--- config.mk ---
export PLATFORM = ihp-sg13g2
export DESIGN_NAME = dfr_axil_master_flat
export DESIGN_NICKNAME = d
export VERILOG_FILES = /design/src/rtl/dfr_axil_pkg.sv /design/src/rtl/dfr_axil_master_if.sv /design/src/rtl/counter.sv /design/src/rtl/dfr_axil_master.sv /design/src/flat_wrapper.sv
export SDC_FILE = /design/constraint.sdc
export NUM_CORES = 1
export LEC_CHECK = 0
export ABC_AREA = 1
export BUFFER_PORTS_ARGS = -buffer_cell sg13g2_buf_1
export CORE_MARGIN = 24
export CORE_UTILIZATION = 35
export DETAILED_ROUTE_END_ITERATION = 6
export REMOVE_ABC_BUFFERS = 1
export SLEW_MARGIN = 20
export SYNTH_ARGS = -nofsm -noshare
export SYNTH_HDL_FRONTEND = slang
export SYNTH_SLANG_ARGS = --single-unit
--- constraint.sdc ---
create_clock -name M_AXI_ACLK -period 3.4 [get_ports M_AXI_ACLK]
set_input_delay 0.17 -clock M_AXI_ACLK [delete_from_list [all_inputs] [get_ports M_AXI_ACLK]]
set_output_delay 0.17 -clock M_AXI_ACLK [all_outputs]
set_load 0.02 [all_outputs]
--- src/rtl/dfr_axil_pkg.sv ---
`default_nettype none
//============================================================================
// Module : dfr_axil_pkg
// Brief  : Shared types and constants for the DFR AXI4-Lite command master.
// Rev    : 1.0 - initial release
//============================================================================
package dfr_axil_pkg;

    typedef enum logic [2:0] {
        ST_IDLE    = 3'd0,
        ST_W_FETCH = 3'd1,
        ST_W_ISSUE = 3'd2,
        ST_W_RESP  = 3'd3,
        ST_R_ISSUE = 3'd4,
        ST_R_DATA  = 3'd5,
        ST_R_OUT   = 3'd6,
        ST_DONE    = 3'd7
    } state_t;

    localparam logic [1:0] RESP_OKAY   = 2'b00;
    localparam logic [1:0] RESP_EXOKAY = 2'b01;
    localparam logic [1:0] RESP_SLVERR = 2'b10;
    localparam logic [1:0] RESP_DECERR = 2'b11;

    localparam logic [3:0] WSTRB_ALL = 4'hF;

    // EXOKAY has no meaning on AXI-Lite, so anything but OKAY is a failed beat.
    function automatic logic resp_is_error(input logic [1:0] resp);
        logic r;
        case (resp)
            RESP_OKAY:                             r = 1'b0;
            RESP_EXOKAY, RESP_SLVERR, RESP_DECERR: r = 1'b1;
            default:                               r = 1'b1;
        endcase
        return r;
    endfunction

endpackage
`default_nettype wire

--- src/rtl/dfr_axil_master_if.sv ---
`default_nettype none
//============================================================================
// Module : dfr_axil_master_if
// Brief  : Command/stream side plus AXI4-Lite bus of the DFR command master.
// Rev    : 1.0 - initial release
//============================================================================
interface dfr_axil_master_if #(
    parameter int ADDR_WIDTH = 30,
    parameter int DATA_WIDTH = 32
);
    logic                    cmd_valid;
    logic                    cmd_ready;
    logic                    cmd_write;
    logic [ADDR_WIDTH-1:0]   cmd_addr;
    logic [7:0]              cmd_len;
    logic [DATA_WIDTH-1:0]   wr_data;
    logic                    wr_valid;
    logic                    wr_ready;
    logic [DATA_WIDTH-1:0]   rd_data;
    logic                    rd_valid;
    logic                    rd_ready;
    logic                    busy;
    logic                    done;
    logic                    err;
    logic [1:0]              err_resp;
    logic [7:0]              err_beat;

    logic [ADDR_WIDTH-1:0]   M_AXI_AWADDR;
    logic                    M_AXI_AWVALID;
    logic                    M_AXI_AWREADY;
    logic [DATA_WIDTH-1:0]   M_AXI_WDATA;
    logic [DATA_WIDTH/8-1:0] M_AXI_WSTRB;
    logic                    M_AXI_WVALID;
    logic                    M_AXI_WREADY;
    logic [1:0]              M_AXI_BRESP;
    logic                    M_AXI_BVALID;
    logic                    M_AXI_BREADY;
    logic [ADDR_WIDTH-1:0]   M_AXI_ARADDR;
    logic                    M_AXI_ARVALID;
    logic                    M_AXI_ARREADY;
    logic [DATA_WIDTH-1:0]   M_AXI_RDATA;
    logic [1:0]              M_AXI_RRESP;
    logic                    M_AXI_RVALID;
    logic                    M_AXI_RREADY;

    modport master (
        input  cmd_valid, cmd_write, cmd_addr, cmd_len, wr_data, wr_valid, rd_ready,
        output cmd_ready, wr_ready, rd_data, rd_valid, busy, done, err, err_resp, err_beat,
        output M_AXI_AWADDR, M_AXI_AWVALID, M_AXI_WDATA, M_AXI_WSTRB, M_AXI_WVALID,
        output M_AXI_BREADY, M_AXI_ARADDR, M_AXI_ARVALID, M_AXI_RREADY,
        input  M_AXI_AWREADY, M_AXI_WREADY, M_AXI_BRESP, M_AXI_BVALID,
        input  M_AXI_ARREADY, M_AXI_RDATA, M_AXI_RRESP, M_AXI_RVALID
    );

    modport slave (
        output cmd_valid, cmd_write, cmd_addr, cmd_len, wr_data, wr_valid, rd_ready,
        input  cmd_ready, wr_ready, rd_data, rd_valid, busy, done, err, err_resp, err_beat,
        input  M_AXI_AWADDR, M_AXI_AWVALID, M_AXI_WDATA, M_AXI_WSTRB, M_AXI_WVALID,
        input  M_AXI_BREADY, M_AXI_ARADDR, M_AXI_ARVALID, M_AXI_RREADY,
        output M_AXI_AWREADY, M_AXI_WREADY, M_AXI_BRESP, M_AXI_BVALID,
        output M_AXI_ARREADY, M_AXI_RDATA, M_AXI_RRESP, M_AXI_RVALID
    );

endinterface
`default_nettype wire

--- src/rtl/counter.sv ---
`default_nettype none
//============================================================================
// Module : counter
// Brief  : Free-running up counter with synchronous clear and enable.
// Rev    : 1.0 - initial release
//============================================================================
module counter #(
    parameter int WIDTH = 8
) (
    input  wire logic             clk,
    input  wire logic             rst,
    input  wire logic             en,
    output logic [WIDTH-1:0]      count
);

    always_ff @(posedge clk) begin
        if (rst) begin
            count <= '0;
        end else if (en) begin
            count <= count + 1'b1;
        end
    end

endmodule
`default_nettype wire

--- src/rtl/dfr_axil_master.sv ---
`default_nettype none
//============================================================================
// Module : dfr_axil_master
// Brief  : AXI4-Lite master issuing runs of single-beat transfers from a command port.
// Rev    : 1.0 - initial release
//============================================================================
import dfr_axil_pkg::*;

module dfr_axil_master #(
    parameter int C_M_AXI_ADDR_WIDTH = 30,
    parameter int C_M_AXI_DATA_WIDTH = 32,
    parameter int ADDR_STRIDE        = 4
) (
    input  wire logic           M_AXI_ACLK,
    input  wire logic           rst,
    dfr_axil_master_if.master   bus
);

    state_t                          r_state;
    state_t                          w_next_state;
    logic [7:0]                      w_beat;
    logic [C_M_AXI_ADDR_WIDTH-1:0]   r_addr;
    logic [7:0]                      r_len;
    logic [C_M_AXI_DATA_WIDTH-1:0]   r_wdata;
    logic [C_M_AXI_DATA_WIDTH-1:0]   r_rd_data;
    logic                            r_aw_done;
    logic                            r_w_done;
    logic                            r_out_of_reset;
    logic                            r_err;
    logic [1:0]                      r_err_resp;
    logic [7:0]                      r_err_beat;

    logic       w_accept, w_wr_take, w_awvalid, w_wvalid, w_aw_hs, w_w_hs;
    logic       w_b_hs, w_r_hs, w_rd_take, w_advance, w_last, w_resp_valid;
    logic [1:0] w_resp;

    assign w_accept     = bus.cmd_valid & bus.cmd_ready;
    assign w_wr_take    = (r_state == ST_W_FETCH) & bus.wr_valid;
    assign w_awvalid    = (r_state == ST_W_ISSUE) & ~r_aw_done;
    assign w_wvalid     = (r_state == ST_W_ISSUE) & ~r_w_done;
    assign w_aw_hs      = w_awvalid & bus.M_AXI_AWREADY;
    assign w_w_hs       = w_wvalid & bus.M_AXI_WREADY;
    assign w_b_hs       = (r_state == ST_W_RESP) & bus.M_AXI_BVALID;
    assign w_r_hs       = (r_state == ST_R_DATA) & bus.M_AXI_RVALID;
    assign w_rd_take    = (r_state == ST_R_OUT) & bus.rd_ready;
    assign w_advance    = w_b_hs | w_rd_take;
    assign w_last       = (w_beat == r_len);
    assign w_resp_valid = w_b_hs | w_r_hs;
    assign w_resp       = w_b_hs ? bus.M_AXI_BRESP : bus.M_AXI_RRESP;

    // Beat index is cleared on every accepted command, so it always starts at 0.
    counter #(.WIDTH(8)) u_beat (
        .clk   (M_AXI_ACLK),
        .rst   (rst | w_accept),
        .en    (w_advance),
        .count (w_beat)
    );

    always_ff @(posedge M_AXI_ACLK or posedge rst) begin
        if (rst) begin
            r_state <= ST_IDLE;
        end else begin
            r_state <= w_next_state;
        end
    end

    always_comb begin
        w_next_state = r_state;
        case (r_state)
            ST_IDLE:    if (w_accept) w_next_state = bus.cmd_write ? ST_W_FETCH : ST_R_ISSUE;
            ST_W_FETCH: if (bus.wr_valid) w_next_state = ST_W_ISSUE;
            ST_W_ISSUE: if ((r_aw_done | w_aw_hs) & (r_w_done | w_w_hs)) w_next_state = ST_W_RESP;
            ST_W_RESP:  if (w_b_hs) w_next_state = w_last ? ST_DONE : ST_W_FETCH;
            ST_R_ISSUE: if (bus.M_AXI_ARREADY) w_next_state = ST_R_DATA;
            ST_R_DATA:  if (bus.M_AXI_RVALID) w_next_state = ST_R_OUT;
            ST_R_OUT:   if (bus.rd_ready) w_next_state = w_last ? ST_DONE : ST_R_ISSUE;
            ST_DONE:    w_next_state = ST_IDLE;
            default:    w_next_state = ST_IDLE;
        endcase
    end

    always_ff @(posedge M_AXI_ACLK or posedge rst) begin
        if (rst) begin
            r_addr         <= '0;
            r_len          <= '0;
            r_wdata        <= '0;
            r_rd_data      <= '0;
            r_aw_done      <= 1'b0;
            r_w_done       <= 1'b0;
            r_out_of_reset <= 1'b0;
            r_err          <= 1'b0;
            r_err_resp     <= '0;
            r_err_beat     <= '0;
        end else begin
            r_out_of_reset <= 1'b1;
            if (w_accept) begin
                r_addr     <= bus.cmd_addr;
                r_len      <= bus.cmd_len;
                r_err      <= 1'b0;
                r_err_resp <= '0;
                r_err_beat <= '0;
            end
            if (w_wr_take) begin
                r_wdata   <= bus.wr_data;
                r_aw_done <= 1'b0;
                r_w_done  <= 1'b0;
            end
            if (w_aw_hs) r_aw_done <= 1'b1;
            if (w_w_hs)  r_w_done  <= 1'b1;
            if (w_r_hs)  r_rd_data <= bus.M_AXI_RDATA;
            // Only the first failing beat of a run is recorded.
            if (w_resp_valid && resp_is_error(w_resp) && !r_err) begin
                r_err      <= 1'b1;
                r_err_resp <= w_resp;
                r_err_beat <= w_beat;
            end
            if (w_advance && !w_last) begin
                r_addr <= r_addr + C_M_AXI_ADDR_WIDTH'(ADDR_STRIDE);
            end
        end
    end

    assign bus.cmd_ready     = r_out_of_reset & (r_state == ST_IDLE);
    assign bus.wr_ready      = (r_state == ST_W_FETCH);
    assign bus.rd_data       = r_rd_data;
    assign bus.rd_valid      = (r_state == ST_R_OUT);
    assign bus.busy          = (r_state != ST_IDLE);
    assign bus.done          = (r_state == ST_DONE);
    assign bus.err           = r_err;
    assign bus.err_resp      = r_err_resp;
    assign bus.err_beat      = r_err_beat;

    assign bus.M_AXI_AWADDR  = r_addr;
    assign bus.M_AXI_AWVALID = w_awvalid;
    assign bus.M_AXI_WDATA   = r_wdata;
    assign bus.M_AXI_WSTRB   = WSTRB_ALL;
    assign bus.M_AXI_WVALID  = w_wvalid;
    assign bus.M_AXI_BREADY  = (r_state == ST_W_RESP);
    assign bus.M_AXI_ARADDR  = r_addr;
    assign bus.M_AXI_ARVALID = (r_state == ST_R_ISSUE);
    assign bus.M_AXI_RREADY  = (r_state == ST_R_DATA);

endmodule
`default_nettype wire

--- src/flat_wrapper.sv ---
// flat-port wrapper written by rule: the top's interface ports become plain ports
module dfr_axil_master_flat import dfr_axil_pkg::*;
#(
    parameter int C_M_AXI_ADDR_WIDTH = 30,
    parameter int C_M_AXI_DATA_WIDTH = 32,
    parameter int ADDR_STRIDE        = 4
)
  (M_AXI_ACLK, rst, bus_cmd_valid, bus_cmd_write, bus_cmd_addr, bus_cmd_len, bus_wr_data, bus_wr_valid, bus_rd_ready, bus_cmd_ready, bus_wr_ready, bus_rd_data, bus_rd_valid, bus_busy, bus_done, bus_err, bus_err_resp, bus_err_beat, bus_M_AXI_AWADDR, bus_M_AXI_AWVALID, bus_M_AXI_WDATA, bus_M_AXI_WSTRB, bus_M_AXI_WVALID, bus_M_AXI_BREADY, bus_M_AXI_ARADDR, bus_M_AXI_ARVALID, bus_M_AXI_RREADY, bus_M_AXI_AWREADY, bus_M_AXI_WREADY, bus_M_AXI_BRESP, bus_M_AXI_BVALID, bus_M_AXI_ARREADY, bus_M_AXI_RDATA, bus_M_AXI_RRESP, bus_M_AXI_RVALID);
  dfr_axil_master_if #(.ADDR_WIDTH(30), .DATA_WIDTH(32)) bus_i ();
  input  wire logic M_AXI_ACLK;
  input  wire logic rst;
  input wire logic [$bits(bus_i.cmd_valid)-1:0] bus_cmd_valid;
  input wire logic [$bits(bus_i.cmd_write)-1:0] bus_cmd_write;
  input wire logic [$bits(bus_i.cmd_addr)-1:0] bus_cmd_addr;
  input wire logic [$bits(bus_i.cmd_len)-1:0] bus_cmd_len;
  input wire logic [$bits(bus_i.wr_data)-1:0] bus_wr_data;
  input wire logic [$bits(bus_i.wr_valid)-1:0] bus_wr_valid;
  input wire logic [$bits(bus_i.rd_ready)-1:0] bus_rd_ready;
  output wire logic [$bits(bus_i.cmd_ready)-1:0] bus_cmd_ready;
  output wire logic [$bits(bus_i.wr_ready)-1:0] bus_wr_ready;
  output wire logic [$bits(bus_i.rd_data)-1:0] bus_rd_data;
  output wire logic [$bits(bus_i.rd_valid)-1:0] bus_rd_valid;
  output wire logic [$bits(bus_i.busy)-1:0] bus_busy;
  output wire logic [$bits(bus_i.done)-1:0] bus_done;
  output wire logic [$bits(bus_i.err)-1:0] bus_err;
  output wire logic [$bits(bus_i.err_resp)-1:0] bus_err_resp;
  output wire logic [$bits(bus_i.err_beat)-1:0] bus_err_beat;
  output wire logic [$bits(bus_i.M_AXI_AWADDR)-1:0] bus_M_AXI_AWADDR;
  output wire logic [$bits(bus_i.M_AXI_AWVALID)-1:0] bus_M_AXI_AWVALID;
  output wire logic [$bits(bus_i.M_AXI_WDATA)-1:0] bus_M_AXI_WDATA;
  output wire logic [$bits(bus_i.M_AXI_WSTRB)-1:0] bus_M_AXI_WSTRB;
  output wire logic [$bits(bus_i.M_AXI_WVALID)-1:0] bus_M_AXI_WVALID;
  output wire logic [$bits(bus_i.M_AXI_BREADY)-1:0] bus_M_AXI_BREADY;
  output wire logic [$bits(bus_i.M_AXI_ARADDR)-1:0] bus_M_AXI_ARADDR;
  output wire logic [$bits(bus_i.M_AXI_ARVALID)-1:0] bus_M_AXI_ARVALID;
  output wire logic [$bits(bus_i.M_AXI_RREADY)-1:0] bus_M_AXI_RREADY;
  input wire logic [$bits(bus_i.M_AXI_AWREADY)-1:0] bus_M_AXI_AWREADY;
  input wire logic [$bits(bus_i.M_AXI_WREADY)-1:0] bus_M_AXI_WREADY;
  input wire logic [$bits(bus_i.M_AXI_BRESP)-1:0] bus_M_AXI_BRESP;
  input wire logic [$bits(bus_i.M_AXI_BVALID)-1:0] bus_M_AXI_BVALID;
  input wire logic [$bits(bus_i.M_AXI_ARREADY)-1:0] bus_M_AXI_ARREADY;
  input wire logic [$bits(bus_i.M_AXI_RDATA)-1:0] bus_M_AXI_RDATA;
  input wire logic [$bits(bus_i.M_AXI_RRESP)-1:0] bus_M_AXI_RRESP;
  input wire logic [$bits(bus_i.M_AXI_RVALID)-1:0] bus_M_AXI_RVALID;
  assign bus_i.cmd_valid = bus_cmd_valid;
  assign bus_i.cmd_write = bus_cmd_write;
  assign bus_i.cmd_addr = bus_cmd_addr;
  assign bus_i.cmd_len = bus_cmd_len;
  assign bus_i.wr_data = bus_wr_data;
  assign bus_i.wr_valid = bus_wr_valid;
  assign bus_i.rd_ready = bus_rd_ready;
  assign bus_cmd_ready = bus_i.cmd_ready;
  assign bus_wr_ready = bus_i.wr_ready;
  assign bus_rd_data = bus_i.rd_data;
  assign bus_rd_valid = bus_i.rd_valid;
  assign bus_busy = bus_i.busy;
  assign bus_done = bus_i.done;
  assign bus_err = bus_i.err;
  assign bus_err_resp = bus_i.err_resp;
  assign bus_err_beat = bus_i.err_beat;
  assign bus_M_AXI_AWADDR = bus_i.M_AXI_AWADDR;
  assign bus_M_AXI_AWVALID = bus_i.M_AXI_AWVALID;
  assign bus_M_AXI_WDATA = bus_i.M_AXI_WDATA;
  assign bus_M_AXI_WSTRB = bus_i.M_AXI_WSTRB;
  assign bus_M_AXI_WVALID = bus_i.M_AXI_WVALID;
  assign bus_M_AXI_BREADY = bus_i.M_AXI_BREADY;
  assign bus_M_AXI_ARADDR = bus_i.M_AXI_ARADDR;
  assign bus_M_AXI_ARVALID = bus_i.M_AXI_ARVALID;
  assign bus_M_AXI_RREADY = bus_i.M_AXI_RREADY;
  assign bus_i.M_AXI_AWREADY = bus_M_AXI_AWREADY;
  assign bus_i.M_AXI_WREADY = bus_M_AXI_WREADY;
  assign bus_i.M_AXI_BRESP = bus_M_AXI_BRESP;
  assign bus_i.M_AXI_BVALID = bus_M_AXI_BVALID;
  assign bus_i.M_AXI_ARREADY = bus_M_AXI_ARREADY;
  assign bus_i.M_AXI_RDATA = bus_M_AXI_RDATA;
  assign bus_i.M_AXI_RRESP = bus_M_AXI_RRESP;
  assign bus_i.M_AXI_RVALID = bus_M_AXI_RVALID;
  dfr_axil_master #(.C_M_AXI_ADDR_WIDTH(C_M_AXI_ADDR_WIDTH), .C_M_AXI_DATA_WIDTH(C_M_AXI_DATA_WIDTH), .ADDR_STRIDE(ADDR_STRIDE)) u_core (.M_AXI_ACLK(M_AXI_ACLK), .rst(rst), .bus(bus_i));
endmodule
--- ihp-sg13g2_excerpts/config.mk ---
# From ihp-sg13g2/config.mk (excerpt)
# The design's config.mk overrides what is set with ?=.
export DONT_USE_CELLS += \
sg13g2_lgcp_1 \
sg13g2_sighold \
sg13g2_slgcp_1 \
sg13g2_dfrbp_2
export IO_PLACER_V ?= Metal2
export IO_PLACER_H ?= Metal3
export CORE_MARGIN ?= 17.5
export PLACE_DENSITY ?= 0.65
export MIN_ROUTING_LAYER    ?= Metal2
export MAX_ROUTING_LAYER    ?= Metal5
--- ihp-sg13g2_excerpts/tech.lef ---
# From ihp-sg13g2/lef/sg13g2_tech.lef (excerpt)
LAYER Metal1
  TYPE ROUTING ;
  DIRECTION HORIZONTAL ;
  PITCH 0.42 ;
  WIDTH 0.16 ;
END Metal1
LAYER Metal2
  TYPE ROUTING ;
  DIRECTION VERTICAL ;
  PITCH 0.48 ;
  WIDTH 0.20 ;
END Metal2
LAYER Metal3
  TYPE ROUTING ;
  DIRECTION HORIZONTAL ;
  PITCH 0.42 ;
  WIDTH 0.20 ;
END Metal3
LAYER Metal4
  TYPE ROUTING ;
  DIRECTION VERTICAL ;
  PITCH 0.48 ;
  WIDTH 0.20 ;
END Metal4
LAYER Metal5
  TYPE ROUTING ;
  DIRECTION HORIZONTAL ;
  PITCH 0.42 ;
  WIDTH 0.20 ;
END Metal5
# From ihp-sg13g2/lef/sg13g2_stdcell.lef (excerpt)
SITE CoreSite
  CLASS CORE ;
  SIZE 0.48 BY 3.78 ;
END CoreSite
--- ihp-sg13g2_excerpts/setRC.tcl ---
# From ihp-sg13g2/setRC.tcl (excerpt)
# kohm/um and pF/um, for estimates until the routed wires are extracted.
set_layer_rc -layer Metal2 -resistance 2.53519E-03 -capacitance 1.69121E-04
set_layer_rc -layer Metal3 -resistance 1.54329E-03 -capacitance 1.82832E-04
set_layer_rc -layer Metal4 -resistance 6.31424E-04 -capacitance 1.66454E-04
set_layer_rc -layer Metal5 -resistance 6.84051E-04 -capacitance 8.57431E-05
set_wire_rc -signal -resistance 2.07259E-03 -capacitance 1.73072E-04
set_wire_rc -clock -resistance 2.48603E-03 -capacitance 1.44812E-04
--- ihp-sg13g2_excerpts/cells.lib ---
/* An excerpt, not the whole library; the values are those that the flow read. Cells: for some kinds
   of gate, the type with the most total area after synthesis of run 1. It also covers part of the
   worst setup path after synthesis of run 1. Delay tables are given for some arcs of that path, cut
   to the rows and columns near its slews and loads. The other tables are samples, cut to their
   first index points. Other cells, attributes and tables are omitted. */
/* ihp-sg13g2/lib/sg13g2_stdcell_typ_1p20V_25C.lib */
library (sg13g2_stdcell_typ_1p20V_25C) {
  delay_model : table_lookup;
  capacitive_load_unit (1,pf);
  leakage_power_unit : "1pW";
  time_unit : "1ns";
  voltage_unit : "1V";
  input_threshold_pct_fall : 50;
  input_threshold_pct_rise : 50;
  nom_temperature : 25;
  nom_voltage : 1.2;
  output_threshold_pct_fall : 50;
  output_threshold_pct_rise : 50;
  slew_lower_threshold_pct_fall : 20;
  slew_lower_threshold_pct_rise : 20;
  slew_upper_threshold_pct_fall : 80;
  slew_upper_threshold_pct_rise : 80;
  operating_conditions (sg13g2_stdcell_typ_1p20V_25C) {
    process : 1;
    temperature : 25;
    voltage : 1.2;
  }
  lu_table_template (TIMING_DELAY_7x7ds1) {
    variable_1 : input_net_transition;
    variable_2 : total_output_net_capacitance;
  }
  power_lut_template (passive_POWER_7x1ds1) {
    variable_1 : input_transition_time;
  }
  cell (sg13g2_buf_1) {
    area : 7.2576;
    cell_leakage_power : 110.317;
    pin (X) {
      direction : "output";
      function : "A";
      max_capacitance : 0.3;
    }
    pin (A) {
      direction : "input";
      capacitance : 0.00226339;
    }
  }
  cell (sg13g2_dfrbpq_1) {
    area : 48.9888;
    cell_leakage_power : 510.516;
    pin (Q) {
      direction : "output";
      function : "IQ";
      max_capacitance : 0.3;
    }
    pin (CLK) {
      direction : "input";
      capacitance : 0.00276968;
      internal_power () {
        rise_power (passive_POWER_7x1ds1) {
          index_1 ("0.0186, 0.0966");
          values ( \
            "0.0110468, 0.0106605" \
          );
        }
      }
    }
    pin (D) {
      direction : "input";
      capacitance : 0.00141962;
    }
    pin (RESET_B) {
      direction : "input";
      capacitance : 0.00508666;
    }
    ff (IQ,IQN) {
      clear : "RESET_B'";
      clocked_on : "CLK";
      next_state : "D";
    }
  }
  cell (sg13g2_inv_1) {
    area : 5.4432;
    pin (Y) {
      direction : "output";
      function : "!(A)";
      max_capacitance : 0.3;
      timing () {
        related_pin : "A";
        timing_sense : negative_unate;
        timing_type : combinational;
        cell_rise (TIMING_DELAY_7x7ds1) {
          index_1 ("0.0186, 0.0966");
          index_2 ("0.18, 0.3");
          values ( \
            "0.518173, 0.849492", \
            "0.563548, 0.894211" \
          );
        }
      }
    }
    pin (A) {
      direction : "input";
      capacitance : 0.00286745;
    }
  }
  cell (sg13g2_mux2_1) {
    area : 18.144;
    cell_leakage_power : 246.339;
    pin (X) {
      direction : "output";
      function : "(!S*A0)+(S*A1)";
      max_capacitance : 0.3;
    }
    pin (A0) {
      direction : "input";
      capacitance : 0.00278055;
    }
    pin (A1) {
      direction : "input";
      capacitance : 0.00288461;
    }
    pin (S) {
      direction : "input";
      capacitance : 0.00505031;
    }
  }
  cell (sg13g2_nand2_1) {
    area : 7.2576;
    cell_leakage_power : 81.2456;
    pin (Y) {
      direction : "output";
      function : "!(A*B)";
      max_capacitance : 0.3;
      timing () {
        related_pin : "B";
        timing_sense : negative_unate;
        timing_type : combinational;
        cell_fall (TIMING_DELAY_7x7ds1) {
          index_1 ("1.263, 2.5074");
          index_2 ("0.0234, 0.039, 0.0648");
          values ( \
            "0.445147, 0.56843, 0.735453", \
            "0.606791, 0.781096, 1.00635" \
          );
        }
      }
    }
    pin (A) {
      direction : "input";
      capacitance : 0.00288593;
    }
    pin (B) {
      direction : "input";
      capacitance : 0.00297812;
    }
  }
  cell (sg13g2_nor3_1) {
    area : 9.072;
    pin (Y) {
      direction : "output";
      function : "!(A+B+C)";
      max_capacitance : 0.3;
      timing () {
        related_pin : "A";
        timing_sense : negative_unate;
        timing_type : combinational;
        cell_rise (TIMING_DELAY_7x7ds1) {
          index_1 ("0.3294, 0.6408");
          index_2 ("0.001, 0.0234");
          values ( \
            "0.138629, 0.36402", \
            "0.162883, 0.429912" \
          );
        }
      }
    }
    pin (A) {
      direction : "input";
      capacitance : 0.00301098;
    }
    pin (B) {
      direction : "input";
      capacitance : 0.00302226;
    }
    pin (C) {
      direction : "input";
      capacitance : 0.00289876;
    }
  }
  cell (sg13g2_o21ai_1) {
    area : 9.072;
    cell_leakage_power : 126.64;
    pin (Y) {
      direction : "output";
      function : "!((A1+A2)*B1)";
      max_capacitance : 0.3;
    }
    pin (A1) {
      direction : "input";
      capacitance : 0.00337155;
    }
    pin (A2) {
      direction : "input";
      capacitance : 0.0033406;
    }
    pin (B1) {
      direction : "input";
      capacitance : 0.00320963;
    }
  }
}
# Cells and area after synthesis of run 1, for the excerpt's cell types
# lib_cell n area_um2
set synth_cells_by_type {}
lappend synth_cells_by_type {dfrbpq_1 127 6221.6}
lappend synth_cells_by_type {mux2_1 74 1342.7}
lappend synth_cells_by_type {nand2_1 59 428.2}
lappend synth_cells_by_type {o21ai_1 46 417.3}
lappend synth_cells_by_type {buf_1 53 384.7}
lappend synth_cells_by_type {inv_1 59 321.1}
lappend synth_cells_by_type {nor3_1 22 199.6}
lappend synth_cells_by_type {{other types (17)} 144 1407.5}
lappend synth_cells_by_type {total 584 10722.6}

# Worst setup path after synthesis of run 1, arc by arc
# No wires, ideal clock.
dict set report synth_launch {
  kind {input -> register}
  input_arrival_ns 0.1700
}
# lib_cell pins edge_in_out in_slew_ns output_load_pF cell_delay_ns
set synth_arcs {}
lappend synth_arcs {inv_1 A->Y fall->rise 0.0000 0.6096 1.6940}
lappend synth_arcs {nand2_1 B->Y rise->fall 2.4556 0.0244 0.6113}
lappend synth_arcs {nor3_1 A->Y fall->rise 0.4778 0.0014 0.1547}
dict set report synth_path_end {
  t_arrival_ns 2.6299
  required_ns 3.2584
  slack_ns 0.6284
}

==> metrics.txt, run 1 <==
Tmin final about 2200 ps; drt via density 5.47; Clk pin slew, worst setup/hold paths around 20 ps; CTS tree done; Detailed Routing Iterations Pass 1 4; cell depth of the worst hold path 3; leakage power 1020 nW; core area roughly 30,000 um^2; # rows 45; commonest cells after routing, fill and taps aside buf_1 (305), dfrbpq_1 (127), dlygate4sd3_1 (79), mux2_1 (74), inv_1 (60); CTS buffer count 49; Hold Path Sink u_core.bus.M_AXI_ARADDR[7]; critical path peak fanout 5; RSZ-0062 raised after global routing false; DRC viols 0; Fmax around 450 MHz; Nets around 1,100; fraction of layout cells with a size suffix above 1 0.0615; Ys Warns 1; pins over their fanout limit 1; Die Y around 220 um; Post-CTS Setup Bufs 0; die area about 50,000 um^2; initial antenna violation count 0; commonest non-fill, non-tap cell in the layout buf_1; failing checks fanout limit; Slowest-stage cell, CP nand4_1; Fillers 1,618; nature of the critical path startpoint register; Hold Startpoint bus_cmd_addr[7]; Placed Instances around 850; first-pass GRT wire length approximately 43,000 um; reg2reg path depth 13; status finished with violations; WP data required approximately 3700 ps; Fin Clk Skew between 5 and 6 ps; H-tree Lvls 5; crit path kind reg -> reg; pwr dens 463 nW/um^2; Max VDD drop just under 5 mV; Non-Filler Instances slightly below 1,000; routed wire length 30,000 um; CP endpoint kind register; fin crit share 0.653; critical path depth in cells 13; Routed Antenna Nets 0; slowest stage delay, CP roughly 270 ps; Setup TNS 0 ps; P&R area growth vs syn 43.8%; via count 5,338; number of global-route vias before repair between 5,000 and 6,000; post-CTS sizing 0; WL per Instance slightly above 30 um; Clock Sinks approximately 130; HP Class in -> reg; Starting Density 0.361; GRT overflow 0; slew margin rel. 0.869; sequential-to-total area share from yosys stat 0.580; ANT cells 0; largest net degree at the start of global routing 17; Clk Latency, worst-skew pair 360 ps; worst path cell trace nand2_2 > nor3_2 > nand4_1 > nor3_2 > nand4_1 > nor3_2 > nand3_1 > nor2b_2 > nand3_1 > nor3_1 > nor2_1 > nand2_2 > nand2_2; Pins Over Slew Limit 0; Die X between 200 and 250 um; Yosys cell types 24; synthesized area per cell 18.4 um^2; Syn Inst Count 584; GPL Wtd Cong between 0.5 and 0.6; PortBufs roughly 260; worst-margin pin slew about 330 ps; final hold vios 0; worst path bufs/invs 0; R2R setup slack 1180 ps; Detail Placement HPWL approximately 23,000 um; worst r2r src u_core.bus.M_AXI_ARADDR[2]; synthesized area between 10,000 and 15,000 um^2; Tap Cells 0; CTS hold repair buffers 78; clock buffer depth 3; MaxCap Viol Count 0; Crit path arrival time ~2500 ps; R2R Path End u_core.bus.M_AXI_ARADDR[28]; 1st-iter DRT viols about 240; Top Ports between 200 and 300; Total GRT Usage 0.0784; CTS root buf buf_8; synthesis-stage register bit count roughly 130; delay-heaviest family, CP simple AND/OR/NAND/NOR gates; Finish-stage setup viols 0
area by class of cell:
| class | instances | area, um^2 | area share |
|---|---|---|---|
| multi-input cells | 343 | 3770 | 0.245 |
| repair buffers | 384 | 3500 | 0.227 |
| tie cells | 13 | 94.3 | 0.00612 |
| flip-flops and latches | 127 | 6220 | 0.403 |
| clock buffers | 49 | 1500 | 0.0975 |
| clock inverters | 1 | 5.44 | 0.000353 |
| inverters | 59 | 321 | 0.0208 |
power by group:
| part | internal, mW | switching, mW |
|---|---|---|
| clock network | 1.39 | 0.568 |
| registers | 2.95 | 0.294 |
| logic | 0.766 | 1.17 |
| total | 5.11 | 2.04 |
cells by family (layout without fill, tap and decap cells):
kind of cell | count (synthesis) | after routing | share of synthesized area
compound gates | 87 | 87 | 0.0771
xor+xnor | 14 | 14 | 0.0190
buf+inv | 113 | 493 | 0.0672
flops | 127 | 127 | 0.580
mux | 74 | 74 | 0.125
other cells | 1 | 13 | 0.000677
simple gates | 168 | 168 | 0.131
stage by stage:
step,hold slack (ps),worst slack [ps],utilization,cell area [um^2],power (mW)
finish,19.0,1180,0.519,15400,7.14
global route,5.79,926,0.519,15400,7.45
CTS,1.96,1180,0.518,15400,7.15
detailed placement,281,1190,0.425,12600,5.12
global placement,277,1340,0.425,12600,5.12
floorplan,269,628,-,10400,4.39
registers in the layout, indices dropped and copies added, names as in the netlist:
| register | count |
|---|---|
| u_core.bus.M_AXI_ARADDR | 30 |
| u_core.bus.rd_data | 32 |
| u_core.bus.err | 1 |
| u_core.bus.M_AXI_WDATA | 32 |
| u_core.bus.err_beat | 8 |
| u_core.bus.err_resp | 2 |
| u_core.r_state | 3 |
| u_core.r_w_done | 1 |
| u_core.r_out_of_reset | 1 |
| u_core.r_len | 8 |
| u_core.u_beat.count | 8 |
| u_core.r_aw_done | 1 |
tightest hold or removal path, delay by kind of cell:
kind,cells,cell delay [ps]
buffers and inverters,1,50
AO/OA/AOI/OAI,2,100
routing by layer:
metal / vias to the layer above / routed length (um) / GRT usage
Metal5: - / 3 / 0
Metal4: 2 / 501 / 0.00116
Metal3: 76 / 14700 / 0.133
Metal2: 2468 / 14800 / 0.184
Metal1: 2792 / - / -
worst max path at each step:
| stage | startpoint | endpoint | slack, ps |
|---|---|---|---|
| after floorplan | rst | u_core.u_beat.count[0] | 630 |
| after global placement | u_core.bus.M_AXI_ARADDR[4] | u_core.bus.M_AXI_ARADDR[28] | 1340 |
| after detailed placement | u_core.bus.M_AXI_ARADDR[2] | u_core.bus.M_AXI_ARADDR[28] | 1190 |
| after CTS | u_core.bus.M_AXI_ARADDR[4] | u_core.bus.M_AXI_ARADDR[28] | 1180 |
| after global routing | u_core.bus.M_AXI_ARADDR[2] | u_core.bus.M_AXI_ARADDR[29] | 930 |
| final | u_core.bus.M_AXI_ARADDR[2] | u_core.bus.M_AXI_ARADDR[28] | 1180 |
Yosys cell counts:
master    count  area share
a22oi_1      13       0.013
a21oi_1      24       0.020
nor2b_1       9      0.0076
buf_1        53       0.036
nor3_1       22       0.019
xor2_1        6      0.0081
nor2_1       42       0.028
nand4_1       5      0.0051
nor2_2        2      0.0020
tiehi         1     0.00068
xnor2_1       8       0.011
mux2_1       74        0.13
nor3_2        4      0.0061
buf_4         1      0.0014
a21o_1        4      0.0047
nand2b_1      8      0.0068
nor4_1        4      0.0041
o21ai_1      46       0.039
dfrbpq_1    127        0.58
inv_1        59       0.030
nand2_2       4      0.0041
nand2_1      59       0.040
nand3_1       8      0.0068
nor2b_2       1      0.0012
Note: power is estimated with default switching activity, not from simulation.
==> inputs of run 2 (changes only) <==
Clock period 3.4 ns to 2.25 ns, I/O delays scaled along.
==> metrics.txt, run 2 (synthesis gave the netlist of run 1 again) <==
GRT overflow 0 (unchanged); drt via density 5.48 (was 5.47); die area 49,700 um^2 (unchanged); largest net degree at the start of global routing 17 (unchanged); clock buffer depth 3 (unchanged); Hold Startpoint bus_cmd_addr[28] (was bus_cmd_addr[7]); H-tree Lvls 5 (unchanged); status finished with violations (unchanged); Post-DP Area 12,700 um^2 (was 12,600 um^2); # rows 45 (unchanged); crit path kind reg -> reg (unchanged); critical path peak fanout 5 (unchanged); GPL Wtd Cong 0.593 (was 0.598); slew margin rel. 0.899 (was 0.869); number of global-route vias before repair 5,918 (was 5,705); Setup WS post-layout 156 ps (was 1180 ps); GRT Max-Usage Layer Metal2 (unchanged); worst r2r src u_core.bus.M_AXI_ARADDR[2] (unchanged); Pwr Total 10.8 mW (was 7.14 mW); grt Metal3 use 0.135 (was 0.133); Pins Over Slew Limit 0 (unchanged); routed wire length 30,800 um (was 30,000 um); Metal2 usage 0.193 (was 0.184); via count 5,498 (was 5,338); Seq pwr share 0.453 (was 0.454); crit path launch u_core.bus.M_AXI_ARADDR[2] (unchanged); pins over their fanout limit 1 (unchanged); WL per Instance 30.7 um (about the same); HP Class in -> reg (unchanged); Metal4 Use GR 0.00179 (was 0.00116); Sw Share 0.285 (about the same); final hold vios 0 (unchanged); commonest non-fill, non-tap cell in the layout buf_1 (unchanged); MaxCap Viol Count 0 (unchanged); CP endpoint kind register (unchanged); Clock power frac 0.273 (was 0.275); worst-margin pin slew 254 ps (was 327 ps); Max VDD drop 5.27 mV (was 4.91 mV); Detailed Routing Iterations Pass 1 4 (unchanged); Final Instance Area 15,800 um^2 (was 15,400 um^2); DRC viols 0 (unchanged); fraction of layout cells with a size suffix above 1 0.0678 (was 0.0615); Metal4 Wirelength 695 um (was 501 um); Final Core Density 0.532 (was 0.519); Fmax 478 MHz (was 451 MHz); Clock Sinks 127 (unchanged); combinational share of power 0.274 (was 0.272); Clk Latency, worst-skew pair 380 ps (was 360 ps); first-pass GRT wire length 44,300 um (was 43,100 um); Finish-stage setup viols 0 (unchanged); Routed Antenna Nets 0 (unchanged); leakage power 1010 nW (was 1020 nW); Starting Density 0.361 (unchanged); CTS tree done (unchanged); Nets 1,121 (was 1,094); Die X 223 um (unchanged); Crit path arrival time 2320 ps (was 2470 ps); 1st-iter DRT viols 279 (was 238); ANT cells 0 (unchanged); pwr dens 685 nW/um^2 (was 463 nW/um^2); CTS root buf buf_8 (unchanged); NetSw 3.08 mW (was 2.04 mW); Place WS 82.9 ps (was 1190 ps); Fin Clk Skew 18.7 ps (was 5.06 ps); failing checks fanout limit (unchanged); fin crit share 0.931 (was 0.653); DRT Metal2 WL 15,500 um (was 14,800 um); PortBufs 261 (unchanged); nature of the critical path startpoint register (unchanged); Fillers 1,563 (was 1,618); core area 29,700 um^2 (unchanged); Total GRT Usage 0.0808 (was 0.0784); Fin Hold WS 12.4 ps (was 19.0 ps); Detail Placement HPWL 22,200 um (was 22,500 um); Die Y 223 um (unchanged); commonest cells after routing, fill and taps aside buf_1 (308), dfrbpq_1 (127), dlygate4sd3_1 (96), mux2_1 (74), inv_1 (60) (was buf_1 (305), dfrbpq_1 (127), dlygate4sd3_1 (79), mux2_1 (74), inv_1 (60)); WP data required 2480 ps (was 3650 ps); Power Internal 7.74 mW (was 5.11 mW); Tap Cells 0 (unchanged); Clk pin slew, worst setup/hold paths 20 ps (about the same); RSZ-0062 raised after global routing false (unchanged); P&R area growth vs syn 47.3% (was 43.8%); CTS buffer count 49 (unchanged); Top Ports 266 (unchanged); DR WL Metal3 14,600 um (was 14,700 um); Tmin final 2090 ps (was 2220 ps); initial antenna violation count 0 (unchanged)
[run 2: changes by cell type in the layout (fill, tap and decap cells not counted)]
cell | before | now
buf_1 | 305 | 308
buf_2 | 0 | 6
buf_4 | 0 | 1
dlygate4sd3_1 | 79 | 96
nor3_1 | 22 | 21
nor3_2 | 4 | 5
[run 2: power groups by stage]
stage | Clock, mW | Combinational (mW) | Sequential [mW]
final | 2.95 | 2.97 | 4.90
after global routing | 3.11 | 3.22 | 4.99
after CTS | 2.97 | 2.97 | 4.89
after detailed placement | 0 | 2.84 | 4.91
after global placement | 0 | 2.86 | 4.88
after floorplan | 0 | 1.14 | 5.49
[run 2: area by class of cell]
type,count,area (um^2),area share
flip-flops and latches,127,6220,0.394
tie cells,13,94.3,0.00597
inverters,59,321,0.0203
clock inverters,1,5.44,0.000345
clock buffers,49,1500,0.0952
multi-input cells,343,3780,0.239
repair buffers,411,3870,0.245
[run 2: critical path, cell delays in order (launching register included)]
cell and delay (ps):
dfrbpq_1 220, nand2_2 90, nor3_2 160, nand4_1 200, nor3_2 110, nand4_1 140, buf_2 130, nor3_2 180
nand3_1 200, buf_1 110, inv_1 50, nand2_1 100, o21ai_1 110, nand3_1 80, a22oi_1 80
[run 2: timing repair]
item | CTS | global route
hold buffers | 95 | 1
setup endpoints to repair | 0 | 9
gates resized for setup | 0 | 1
endpoints found under the hold margin | 95 | 1
setup buffers | 0 | 6
[run 2: metrics by stage]
step           cells  TNS [ps]
2_1_floorplan    542    -19920
3_3_place_gp     851         0
3_5_place_dp     851         0
4_1_cts          996         0
5_1_grt         1003         0
6_report        1003         0
[run 2: routing by layer]
layer,vias to the layer above,part of all wire
Metal3,77,0.47
Metal2,2573,0.50
Metal1,2848,-
Metal4,0,0.023
Metal5,-,0
[run 2: path summary, 6_finish.rpt]
check | endpoint | slack, ps | depth (start not counted)
worst max-delay path | u_core.bus.M_AXI_ARADDR[20] | 160 | 14
worst min-delay path | u_core.bus.M_AXI_ARADDR[28] | 10 | 5
worst max register to register | u_core.bus.M_AXI_ARADDR[20] | 160 | 14
worst min register to register | u_core.bus.err_beat[2] | 290 | 2
max in group asynchronous | u_core.bus.rd_data[16] | 1490 | 5
min in group asynchronous | u_core.bus.M_AXI_WDATA[3] | 230 | 3
==> inputs of run 3 (changes only) <==
Settings changed: ABC_AREA 1 to 0, CTS_CLUSTER_DIAMETER from default to 100.
==> metrics.txt, run 3 <==
status finished with violations (unchanged); failing checks fanout limit (unchanged); Yosys cell types 33 (was 24); largest net degree at the start of global routing 17 (unchanged); Starting Density 0.357 (was 0.361); via count 5,968 (was 5,498); Fin Hold WS 22.8 ps (was 12.4 ps); Die Y 229 um (was 223 um); ANT cells 0 (unchanged); H-tree Lvls 5 (unchanged); Finish-stage setup viols 0 (unchanged); Tmin final 1710 ps (was 2090 ps); worst path cell trace buf_1 > nor3_1 > nand3_1 > buf_1 > buf_1 > and2_1 > a22oi_1 > nand2_1 (was nand2_2 > nor3_2 > nand4_1 > nor3_2 > nand4_1 > buf_2 > nor3_2 > nand3_1 > buf_1 > inv_1 > nand2_1 > o21ai_1 > nand3_1 > a22oi_1); post-CTS sizing 0 (unchanged); pwr dens 653 nW/um^2 (was 685 nW/um^2); worst-margin pin slew 411 ps (was 254 ps); fin crit share 0.758 (was 0.931); Synth top area share 0.543 (was 0.580); # rows 47 (was 45); clock buffer depth 3 (unchanged); Detailed Routing Iterations Pass 1 4 (unchanged); critical path peak fanout 8 (was 5); sequential-to-total area share from yosys stat 0.543 (was 0.580); Clk pin slew, worst setup/hold paths 20 ps (about the same); 1st-iter DRT viols 343 (was 279); most frequent cells after synthesis dfrbpq_1 (127), mux2_1 (95), buf_1 (55) (was dfrbpq_1 (127), mux2_1 (74), inv_1 (59), nand2_1 (59), buf_1 (53)); commonest non-fill, non-tap cell in the layout buf_1 (unchanged); DRT Metal2 WL 16,800 um (was 15,500 um); synthesized area 11,500 um^2 (was 10,700 um^2); synthesized area per cell 18.9 um^2 (was 18.4 um^2); GRT overflow 0 (unchanged); Pwr Total 10.8 mW (about the same); Top Ports 266 (unchanged); Slowest-stage cell, CP nand3_1 (was dfrbpq_1); first-pass GRT wire length 48,100 um (was 44,300 um); slew margin rel. 0.836 (was 0.899); Syn Inst Count 606 (was 584); pins over their fanout limit 1 (unchanged); CTS buffer count 49 (unchanged); fraction of layout cells with a size suffix above 1 0.0576 (was 0.0678); nature of the critical path startpoint register (unchanged); Metal4 Wirelength 623 um (was 695 um); Total GRT Usage 0.0823 (was 0.0808); RSZ-0062 raised after global routing false (unchanged); top post-synthesis cells by area dfrbpq_1 (54%), mux2_1 (15%), buf_1 (3.5%) (was dfrbpq_1 (58%), mux2_1 (13%), nand2_1 (4.0%)); Die X 229 um (was 223 um); WP data required 2490 ps (was 2480 ps); Max VDD drop 10.2 mV (was 5.27 mV); Nets 1,142 (was 1,121); Detail Placement HPWL 23,900 um (was 22,200 um); Synth Flop Type dfrbpq_1 (unchanged); Tap Cells 0 (unchanged); most frequent cell after synthesis dfrbpq_1 (unchanged); GPL Wtd Cong 0.595 (was 0.593); WL per Instance 32.3 um (was 30.7 um); CTS tree done (unchanged); Clk Latency, worst-skew pair 370 ps (was 380 ps); MaxCap Viol Count 0 (unchanged); routed wire length 33,100 um (was 30,800 um); die area 52,400 um^2 (was 49,700 um^2); PortBufs 261 (unchanged); HP Class in -> reg (unchanged); Crit path arrival time 1950 ps (was 2320 ps); Clock Sinks 127 (unchanged); synthesis-stage register bit count 127 (unchanged); Fin Clk Skew 11.2 ps (was 18.7 ps); DR WL Metal3 15,700 um (was 14,600 um); drt via density 5.83 (was 5.48); Most common cell on crit path buf_1 (was nor3_2); Pins Over Slew Limit 0 (unchanged); CTS root buf buf_8 (unchanged); DRC viols 0 (unchanged); worst path bufs/invs 3 (unchanged); number of global-route vias before repair 6,344 (was 5,918); crit path kind reg -> reg (unchanged); CP endpoint kind register (unchanged); final hold vios 0 (unchanged); Routed Antenna Nets 0 (unchanged); Synth area leader dfrbpq_1 (unchanged); leakage power 1120 nW (was 1010 nW); core area 32,100 um^2 (was 29,700 um^2); P&R area growth vs syn 44.1% (was 47.3%); initial antenna violation count 0 (unchanged); Post-CTS Setup Bufs 0 (unchanged); delay-heaviest family, CP simple AND/OR/NAND/NOR gates (unchanged); Fmax 586 MHz (was 478 MHz); Ys Warns 1 (unchanged); slowest stage delay, CP 420 ps (was 220 ps); commonest cells after routing, fill and taps aside buf_1 (323), dfrbpq_1 (127), dlygate4sd3_1 (102), mux2_1 (95), nor2_1 (39) (was buf_1 (308), dfrbpq_1 (127), dlygate4sd3_1 (96), mux2_1 (74), inv_1 (60))
==> run 3: changes by cell type after synthesis, moves of 8 or more <==
cell / before / now
xor2_1: 6 / 14
nand2_1: 59 / 29
nand3_1: 8 / 23
inv_1: 59 / 33
and2_1: 0 / 22
buf_2: 0 / 15
mux2_1: 74 / 95
a21oi_1: 24 / 14
nand4_1: 5 / 22
nor4_1: 4 / 12
and3_1: 0 / 9
o21ai_1: 46 / 11
==> run 3: routing by layer <==
| layer | share of wire | global-route usage |
|---|---|---|
| Metal2 | 0.51 | 0.196 |
| Metal3 | 0.47 | 0.138 |
| Metal4 | 0.019 | 0.00126 |
| Metal5 | 0.000030 | 0 |
==> run 3: kinds of logic (layout without fill, tap and decap cells) <==
kind of cell,Yosys count,in the layout,synth area share
buf+inv,107,513,0.0676
xor+xnor,15,15,0.0190
other cells,1,13,0.000633
flops,127,127,0.543
mux,95,95,0.150
simple gates,207,207,0.169
compound gates,54,54,0.0506
==> run 3: layout make-up <==
type	count	area [um^2]
flip-flops and latches	127	6220
clock inverters	1	5.44
repair buffers	429	4050
inverters	34	187
fillers	1727	15600
tie cells	13	94.3
multi-input cells	371	4460
clock buffers	49	1500
==> run 3: what timing repair did <==
item / CTS / global route
endpoints found under the setup margin: 0 / 0
hold buffers: 102 / 0
endpoints found under the hold margin: 102 / 0
==> run 3: where the power goes <==
group / switching [mW] / internal (mW)
Combinational: 1.76 / 1.21
Sequential: 0.489 / 4.37
Clock: 0.849 / 2.10
==> run 3: metrics by stage <==
step                setup TNS [ps]  instances  utilization  area (um^2)  worst slack (ps)
floorplan                   -17960        545            -        11000              -577
global placement                 0        872        0.415        13300               564
detailed placement               0        872        0.415        13300               511
CTS                              0       1024        0.514        16500               497
global route                     0       1024        0.514        16500               340
finish                           0       1024        0.514        16500               545
==> run 3: tightest hold or removal path: cells and delay by family <==
kind | cells | cell delay [ps]
buffers and inverters | 1 | 60
AO/OA/AOI/OAI | 2 | 130
AND/OR/NAND/NOR | 1 | 40
==> run 3: path summary, 6_finish.rpt <==
path,slack (ps),to,cells past startpoint,from
worst max register to register,540,u_core.bus.M_AXI_ARADDR[8],8,u_core.r_state[0]
max in group asynchronous,1430,u_core.r_len[3],5,rst
min in group asynchronous,290,u_core.bus.rd_data[13],3,rst
worst max-delay path,540,u_core.bus.M_AXI_ARADDR[8],8,u_core.r_state[0]
worst min-delay path,20,u_core.bus.err_resp[1],4,bus_M_AXI_BRESP[1]
worst min register to register,310,u_core.bus.rd_data[24],1,u_core.bus.rd_data[24]
